--- config.mk ---
export PLATFORM = ihp-sg13g2
export DESIGN_NAME = read_ptr_empty_logic
export DESIGN_NICKNAME = d
export VERILOG_FILES = /design/src/rtl/read_ptr_empty_logic.sv
export SDC_FILE = /design/constraint.sdc
export NUM_CORES = 1
export LEC_CHECK = 0
export ABC_CLOCK_PERIOD_IN_PS = 800
export BUFFER_PORTS_ARGS = -buffer_cell sg13g2_buf_4
export CAP_MARGIN = 20
export CORE_AREA = 18 18 81 84
export DETAILED_ROUTE_END_ITERATION = 10
export DIE_AREA = 0 0 99 102
export GPL_ROUTABILITY_DRIVEN = 1
export GPL_TIMING_DRIVEN = 0
export PLACE_DENSITY_LB_ADDON = 0.12
export SLEW_MARGIN = 15
export SYNTH_ARGS = -nofsm -noshare
export SYNTH_HDL_FRONTEND = slang
export SYNTH_SLANG_ARGS = --single-unit
--- constraint.sdc ---
create_clock -name rclk -period 0.8 [get_ports rclk]
set_input_delay 0.04 -clock rclk [delete_from_list [all_inputs] [get_ports rclk]]
set_output_delay 0.04 -clock rclk [all_outputs]
set_load 0.01 [all_outputs]
--- src/rtl/read_ptr_empty_logic.sv ---
// Read-side FIFO pointer/empty logic: 2-flop write-pointer sync, Gray read pointer, registered empty/underflow.
// Optional registered almost_empty output when READ_ALMOST_EMPTY_EN is defined.
module read_ptr_empty_logic #(
  parameter int address = 2
`ifdef READ_ALMOST_EMPTY_EN
  ,
  parameter int almost_level = 1
`endif
) (
  input  logic               rclk,
  input  logic               rreset,
  input  logic               ren,
  input  logic [address:0]   write_ptr_gray,
  output logic [address:0]   read_ptr,
  output logic [address:0]   read_ptr_gray,
  output logic [address-1:0] read_addr,
  output logic               empty,
  output logic               underflow,
`ifdef READ_ALMOST_EMPTY_EN
  output logic               almost_empty,
`endif
  output logic [address:0]   rd_count
);

  logic [address:0] wq1_q, wq2_q;
  logic [address:0] wbin;
  logic [address:0] rbin_q, rbin_d;
  logic [address:0] rgray_q, rgray_d;
  logic             empty_q, empty_d;
  logic             underflow_q, underflow_d;
  logic             rinc;

  // Gray-to-binary: each binary bit is the XOR of all Gray bits at or above it.
  for (genvar i = 0; i <= address; i++) begin : g_g2b
    assign wbin[i] = ^wq2_q[address:i];
  end

  assign rinc        = ren & ~empty_q;
  assign rbin_d      = rbin_q + {{address{1'b0}}, rinc};
  assign rgray_d     = rbin_d ^ (rbin_d >> 1);
  assign empty_d     = (rgray_d == wq2_q);
  assign underflow_d = ren & empty_q;

  always_ff @(posedge rclk) begin
    if (rreset) begin
      wq1_q       <= '0;
      wq2_q       <= '0;
      rbin_q      <= '0;
      rgray_q     <= '0;
      empty_q     <= 1'b1;
      underflow_q <= 1'b0;
    end else begin
      wq1_q       <= write_ptr_gray;
      wq2_q       <= wq1_q;
      rbin_q      <= rbin_d;
      rgray_q     <= rgray_d;
      empty_q     <= empty_d;
      underflow_q <= underflow_d;
    end
  end

`ifdef READ_ALMOST_EMPTY_EN
  logic [address:0] occ_d;
  logic             almost_q;

  // Occupancy after this edge's read, against the already-synchronized write pointer.
  assign occ_d = wbin - rbin_d;

  always_ff @(posedge rclk) begin
    if (rreset) begin
      almost_q <= 1'b1;
    end else begin
      almost_q <= (occ_d <= (address+1)'(almost_level));
    end
  end

  assign almost_empty = almost_q;
`endif

  assign read_ptr      = rbin_q;
  assign read_ptr_gray = rgray_q;
  assign read_addr     = rbin_q[address-1:0];
  assign empty         = empty_q;
  assign underflow     = underflow_q;
  assign rd_count      = wbin - rbin_q;

endmodule

Yosys cells after proc, flatten, opt, wreduce, memory -nomap -nowiden. Cells that the tools add are included.

$add $sub $neg: 2. Equality and inequality tests: 1. Bitwise gates (word level): 4. Reductions and logical operators: 2.

Operators with widths (count): adder 3 x 1 -> 3 bit (1); equality test 3 bit (1); parity 3 bit (1); subtractor 3 bit (1); bitwise XOR 3 x 2 -> 3 bit (1); AND 1 bit (2); parity 2 bit (1); inverter 1 bit (1).

Register bits: 14. Bits of input ports: 6. Output and inout bits: 13. Logic and storage cells: 15.

Depth between registers and ports, before layout. Gate-level depths: netlist of the first run.

Depth in word-level cells: 5. Depth in mapped cells: 5. Gate-level depth less buffers: 4.

Least setup slack after synthesis of the first run. OpenSTA, ideal clock, no wires.

Path type: register -> register. Start: register rbin_q[1], in the netlist read_ptr[1]. End: register empty_q, in the netlist empty. Setup time: 0.119 ns. Arrival: 0.704 ns. Data required time: 0.681 ns. Setup slack: -0.022 ns. Stages on the path, launching flop included: 6. Path buffers: 1. Clock period less this slack: 0.822 ns. Cell sequence: dfrbpq_1 > buf_4 > and2_1 > a21o_1 > a22oi_1 > a21o_1.

Word-level cells in the longest chain between the ends: 3.

RTL lines: from (decl) (line 27) `logic [address:0] rbin_q, rbin_d;`; from (signal assigned) (line 55) `rbin_q <= rbin_d;`; adder 3 x 1 -> 3 bit (line 39) `assign rbin_d = rbin_q + {{address{1'b0}}, rinc};`; bitwise XOR 3 x 2 -> 3 bit (line 40) `assign rgray_d = rbin_d ^ (rbin_d >> 1);`; equality test 3 bit (line 41) `assign empty_d = (rgray_d == wq2_q);`; to (signal assigned) (line 57) `empty_q <= empty_d;`; to (decl) (line 29) `logic empty_q, empty_d;`.

No other way between the ends. A chain may end at the register's enable or synchronous reset.

Final worst setup path of the first run.
Start: register rbin_q[0], in the netlist read_ptr[0]. End: output port rd_count[1].

Word-level cells in the longest chain between the ends: 1.

RTL lines: subtractor 3 bit (line 85) `assign rd_count = wbin - rbin_q;`; to (decl) (line 22) `output logic [address:0] rd_count`.

No other way between the ends.

==> summary.md, run 1 <==
| Metric | Value |
|---|---|
| TNS Setup | `-952 ps` |
| Die Wd | `99 µm` |
| Max-Cap Viols | `0` |
| Xor-xnor portion of the synthesized cell area | `16.7%` |
| Final period util | `136%` |
| Synth top area share | `52.5%` |
| Vias per inst | `4.44` |
| Max-slew headroom | `92.7%` |
| Syn Area/Cell | `17.9 µm²` |
| PD cells | `757 nW/µm²` |
| Critical Path Slowest Stage Cell | `dfrbpq_2` |
| Number of CTS-inserted buffers | `3` |
| Metal4 WL | `11 µm` |
| CP peak stage delay | `220 ps` |
| Crit-path leading delay family | `buffers and inverters` |
| Max-fanout violation count | `0` |
| GPL Wtd Cong | `0.455` |
| Min-Delay Path Class | `primary input to register` |
| Final setup fails | `5` |
| Worst slew pin tran | `182 ps` |
| I/O pins | `19` |
| Synth Instances | `68` |
| Share of cells above drive strength 1 | `32.8%` |
| Clock network latency to the later pin of the worst-skew pair | `180 ps` |
| Hpwl dp | `1.52 mm` |
| Total GRT Usage | `3.19%` |
| DRT iter0 DRCs | `44` |
| CP bufs+invs | `5` |
| Main combinational cell family by area after synthesis | `XOR/XNOR gates` |
| Die Span Y | `102 µm` |
| Initial core utilization | `30.3%` |
| Synthesized cell area | `1210 µm²` |
| CTS tree | `built` |
| Crit Path Class | `register to output port` |
| Clock transition at path regs | `80 ps` |
| Simple-gate share of the synthesized area | `16.6%` |
| DP Worst Slack | `-300 ps` |
| ANT cells | `0` |
| Pleak | `147 nW` |
| Overflow after GRT | `0` |
| Fmax | `916 MHz` |
| Top fanout value on the critical path | `4` |
| CTS sink count | `13` |
| Power Total | `1.42 mW` |
| RSZ-0062 raised after global routing | `yes` |
| Final WL | `2.03 mm` |
| Metal3 wire len | `772 µm` |
| IO buf count | `18` |
| Longest Clk Path Bufs | `2` |
| Crit. End Element | `output port` |
| H-tree Lvls | `1` |
| Routed len/inst | `17.5 µm` |
| Status | `finished, violations left` |
| Largest net degree at the start of global routing | `9` |
| Seq/Total Area, Yosys | `52.5%` |
| Library cells used by synthesis | `21` |
| DR vias | `515` |
| Clk root buf | `buf_2` |
| Residual DRC | `0` |
| Vias in the first global route | `547` |
| Final Slew Violations | `0` |
| Area of the core | `4010 µm²` |
| Synth Warn # | `1` |
| Final Hold Vio Count | `0` |
| Compound-Gate Fraction of Synth Area | `8.37%` |
| DRT Pass-1 Iters | `2` |
| Cell mode on critical path | `buf_8` |
| Post-route minimum period | `1090 ps` |
| Metal2 Routed Length | `1.25 mm` |
| # Taps | `0` |
| Synth-to-Final Area Change | `54.3%` |
| Setup slack after layout | `-291 ps` |
| Worst EP required | `760 ps` |
| First-pass GRT wire length | `3.50 mm` |
| FF+latch count, synth | `13` |
| Initial antenna violation count | `0` |
| Post-synthesis mux area share | `0%` |
| Cell taking the most area after synthesis | `dfrbpq_1` |
| Nets | `123` |
| Failing checks | `setup timing` |
| Total Die Area | `10100 µm²` |
| Worst VDD drop | `3.90 mV` |
| Crit-path cells | `buf_8 -> buf_16 -> buf_1 -> buf_8 -> o21ai_1 -> xnor2_1 -> buf_4` |
| Clock skew | `7.42 ps` |
| Cell Rows | `17` |
| Startpoint types | `register` |
| Critical Path AT | `1050 ps` |
| Routed Antenna Nets | `0` |
| Top area cells in the synthesized netlist | `dfrbpq_1 (52%), xor2_1 (9.6%), xnor2_1 (7.2%)` |
[cell usage after synthesis]
master / instances
dfrbpq_1: 13
nor2_1: 8
xor2_1: 8
nor2b_1: 6
xnor2_1: 6
nand2_1: 5
buf_1: 4
o21ai_1: 3
a21o_1: 2
buf_4: 2
a21oi_1: 1
a21oi_2: 1
a221oi_1: 1
a22oi_1: 1
and2_1: 1
inv_1: 1
nand2b_1: 1
nand3_1: 1
nor2b_2: 1
or3_1: 1
tiehi: 1
[state kept, by name (all words and copies together), names as in the netlist]
register       count
underflow          1
wq2_q              3
read_ptr_gray      3
empty              1
wq1_q              3
read_ptr           2
[layout by cell type (no fill, tap or decap), types with 4 or more instances in the layout]
cell           count
dfrbpq_1           9
nor2_1             7
buf_4             18
buf_1              9
xnor2_1            6
dfrbpq_2           4
tiehi             13
buf_8              5
nor2b_1            6
dlygate4sd3_1      5
xor2_1             8
[final timing paths]
kind | startpoint | to | slack, ps | depth (start not counted)
worst max register to register | read_ptr[1]$_SDFF_PP0_ | empty$_SDFF_PP1_ | -50 | 5
worst min-delay path | rreset | empty$_SDFF_PP1_ | 30 | 2
worst max-delay path | read_ptr[0]$_SDFF_PP0_ | rd_count[1] | -290 | 7
worst min register to register | wq1_q[1]$_SDFF_PP0_ | wq2_q[1]$_SDFF_PP0_ | 270 | 1
[cells by family (layout without fill, tap and decap cells)]
family | Yosys count | count (layout)
xor gates and xnor gates | 14 | 14
and+or+nand+nor | 24 | 24
buffers and inverters | 7 | 43
DFF | 13 | 13
other | 1 | 13
AOI/OAI and AO/OA | 9 | 9
[what timing repair did]
| item | CTS | global route |
|---|---|---|
| hold endpoints to repair | 5 | 0 |
| resized for setup | 11 | 8 |
| setup endpoints to repair | 9 | 8 |
| hold buffers | 5 | 0 |
| pin swaps | 4 | 6 |
| setup buffers | 4 | 2 |
[area by class of cell]
cell class | instances | area [µm²]
clock inverters | 1 | 5.44
inverters | 1 | 5.44
multi-input cells | 47 | 524
plain buffers | 6 | 76.2
tie cells | 13 | 94.3
flip-flops and latches | 13 | 644
clock buffers | 3 | 27.2
repair buffers | 32 | 495
fillers | 249 | 2140
[metal layers]
| metal | global-route usage, % | up-vias | part of all wire (%) |
|---|---|---|---|
| Metal5 | 0 | - | 0 |
| Metal4 | 0 | 0 | 0.54 |
| Metal3 | 4.50 | 4 | 38 |
| Metal1 | - | 306 | - |
| Metal2 | 8.70 | 205 | 61 |
[through the flow]
stage	instance area [µm²]	cells	hold WS, ps	util, %
floorplan	1310	80	95.8	-
global placement	1570	98	185	39.3
detailed placement	1600	101	186	39.8
CTS	1810	114	17.2	45.2
global route	1870	116	5.38	46.7
finish	1870	116	33.4	46.7
[power breakdown]
part	switching, mW	internal [mW]	total, mW
Clock	0.135	0.0794	0.215
Combinational	0.0999	0.177	0.277
Sequential	0.0145	0.910	0.924
No activity file was read; power rests on OpenSTA's default activity.
==> run 2, diff against run 1 <==
--- a/config.mk
+++ b/config.mk
@@ -5,7 +5,7 @@
 export SDC_FILE = /design/constraint.sdc
 export NUM_CORES = 1
 export LEC_CHECK = 0
-export ABC_CLOCK_PERIOD_IN_PS = 800
+export ABC_CLOCK_PERIOD_IN_PS = 1100
 export BUFFER_PORTS_ARGS = -buffer_cell sg13g2_buf_4
 export CAP_MARGIN = 20
 export CORE_AREA = 18 18 81 84
==> constraint.sdc (replaced) <==
create_clock -name rclk -period 1.1 [get_ports rclk]
set_input_delay 0.055 -clock rclk [delete_from_list [all_inputs] [get_ports rclk]]
set_output_delay 0.055 -clock rclk [all_outputs]
set_load 0.01 [all_outputs]
==> summary.md, run 2 (synthesized netlist as in run 1, its figures left out) <==
| Metric | Value |
|---|---|
| PD cells | `576 nW/µm² (-24%)` |
| CTS tree | `built` |
| Min-Delay Path Class | `primary input to register` |
| Post-route minimum period | `1070 ps` |
| Placed Area | `1580 µm² (-0.80%)` |
| Final WL | `1.87 mm (-8.0%)` |
| Vias in the first global route | `539 (-1.5%)` |
| Vias per inst | `4.60 (+3.5%)` |
| Status | `finished, final reports clean` |
| Max-fanout violation count | `0 (unchanged)` |
| Largest net degree at the start of global routing | `9 (unchanged)` |
| Sequential cell area | `640 µm² (-0.56%)` |
| Crit-path cells | `buf_8 -> buf_16 -> o21ai_1 -> a221oi_1 -> xor2_1 -> buf_4` |
| DRT iter0 DRCs | `36 (-18%)` |
| Total GRT Usage | `2.88% (-0.31 points)` |
| Power Total | `0.997 mW (-30%)` |
| Cell Rows | `17 (unchanged)` |
| Worst EP required | `1040 ps (+280 ps)` |
| # Taps | `0 (unchanged)` |
| Routed Antenna Nets | `0 (unchanged)` |
| Synth-to-Final Area Change | `42.6%` |
| Area of the core | `4010 µm² (unchanged)` |
| Number of CTS-inserted buffers | `3 (unchanged)` |
| Hpwl dp | `1.49 mm (-2.2%)` |
| Metal3 Track Usage GR | `4.53% (+0.037 points)` |
| Pleak | `154 nW (+4.8%)` |
| Initial core utilization | `30.3% (unchanged)` |
| Routed len/inst | `17.1 µm (-2.1%)` |
| Global route hottest layer | `Metal2` |
| GR Util Metal2 | `7.24% (-1.5 points)` |
| I/O pins | `19 (unchanged)` |
| Critical Path Slowest Stage Cell | `dfrbpq_2` |
| Commonest non-fill, non-tap cell in the layout | `buf_4` |
| Worst slew pin tran | `187 ps (+4.60 ps)` |
| Final core utilization | `43.2% (-3.5 points)` |
| DR vias | `501 (-2.7%)` |
| Worst VDD drop | `6.71 mV (+72%)` |
| Crit. End Element | `output port` |
| Share of cells above drive strength 1 | `28.4% (-4.3 points)` |
| Crit-path leading delay family | `buffers and inverters` |
| Initial antenna violation count | `0 (unchanged)` |
| DP Worst Slack | `31.1 ps (+331 ps)` |
| Final period util | `97.3%` |
| RSZ-0062 raised after global routing | `yes` |
| Max-Cap Viols | `0 (unchanged)` |
| Fmax | `934 MHz` |
| DRT Pass-1 Iters | `4 (+2)` |
| Die Span Y | `102 µm (unchanged)` |
| CP peak stage delay | `220 ps (about the same)` |
| Max-slew headroom | `92.5% (-0.18 points)` |
| Overflow after GRT | `0 (unchanged)` |
| Crit Path Class | `register to output port` |
| Clock network latency to the later pin of the worst-skew pair | `170 ps (about the same)` |
| Setup slack after layout | `29.2 ps (+321 ps)` |
| Final Slew Violations | `0 (unchanged)` |
| Residual DRC | `0 (unchanged)` |
| Clock transition at path regs | `70 ps (about the same)` |
| ANT cells | `0 (unchanged)` |
| Clock skew | `3.63 ps (-3.79 ps)` |
| Total Die Area | `10100 µm² (unchanged)` |
| Final setup fails | `0 (-5)` |
| Placed Cells | `101 (unchanged)` |
| GPL Wtd Cong | `0.470 (+3.3%)` |
| Most frequent cells in the layout | `buf_4 (19), tiehi (13), dfrbpq_1 (11)` |
| CTS sink count | `13 (unchanged)` |
| Critical Path AT | `1020 ps (-30 ps)` |
| H-tree Lvls | `1 (unchanged)` |
| Layout filler cell count | `251 (+0.80%)` |
| Final Hold Vio Count | `0 (unchanged)` |
| Metal4 GRT Util | `0% (unchanged)` |
| IO buf count | `18 (unchanged)` |
| Area of the multi-input gates | `515 µm² (-1.7%)` |
| Clk root buf | `buf_2` |
| Post-route cell area | `1730 µm² (-7.6%)` |
| WHS | `25.4 ps (-8.00 ps)` |
| First-pass GRT wire length | `3.17 mm (-9.5%)` |
| TNS Setup | `0 ps (+952 ps)` |
| Longest Clk Path Bufs | `2 (unchanged)` |
| CP bufs+invs | `3 (-2)` |
| Die Wd | `99 µm (unchanged)` |
| Top fanout value on the critical path | `7 (+3)` |
| Layout Cells excl Fill | `109 (-6.0%)` |
| Startpoint types | `register` |
| Nets | `116 (-5.7%)` |
run 2: changes by cell type in the layout (fill, tap and decap cells not counted), sizes merged:
cell         delta
dlygate4sd3     -4
buf             -3
run 2: routing by layer:
metal | vias up | wire length (µm)
Metal5 | - | 0
Metal4 | 0 | 25
Metal3 | 5 | 818
Metal2 | 201 | 1030
Metal1 | 295 | -
run 2: cell type report:
type | instances | share of cell area [%]
clock buffers | 3 | 1.57
inverters | 1 | 0.314
tie cells | 13 | 5.45
plain buffers | 6 | 3.88
multi-input cells | 47 | 29.8
repair buffers | 25 | 21.7
flip-flops and latches | 13 | 37.0
clock inverters | 1 | 0.314
run 2: worst paths after layout:
check	startpoint	to	slack, ps	cells after the start
hold reg to reg	wq1_q[1]$_SDFF_PP0_	wq2_q[1]$_SDFF_PP0_	260	1
hold / removal	write_ptr_gray[2]	wq1_q[2]$_SDFF_PP0_	30	2
setup / recovery	read_ptr[0]$_SDFF_PP0_	rd_count[2]	30	6
setup reg to reg	read_ptr_gray[2]$_SDFF_PP0_	empty$_SDFF_PP1_	160	4
run 2: what timing repair did:
action | CTS | global route
hold endpoints to repair | 0 | 2
gates resized for setup | 4 | 7
setup endpoints to repair | 3 | 1
pin swaps | 1 | 2
hold buffers | 0 | 1
cloned | 0 | 0
setup buffers | 1 | 2
run 2: power breakdown:
group / total [mW] / switching (mW) / internal [mW]
sequential: 0.672 / 0.0104 / 0.661
combinational: 0.176 / 0.0676 / 0.109
clock: 0.149 / 0.0916 / 0.0575
run 2: worst register-to-register path, delay by kind of cell (launching register included):
kind | cells | stage delay [ps]
flip-flops | 1 | 310
AO/OA/AOI/OAI | 2 | 220
XOR/XNOR | 1 | 190
AND/OR/NAND/NOR | 1 | 110
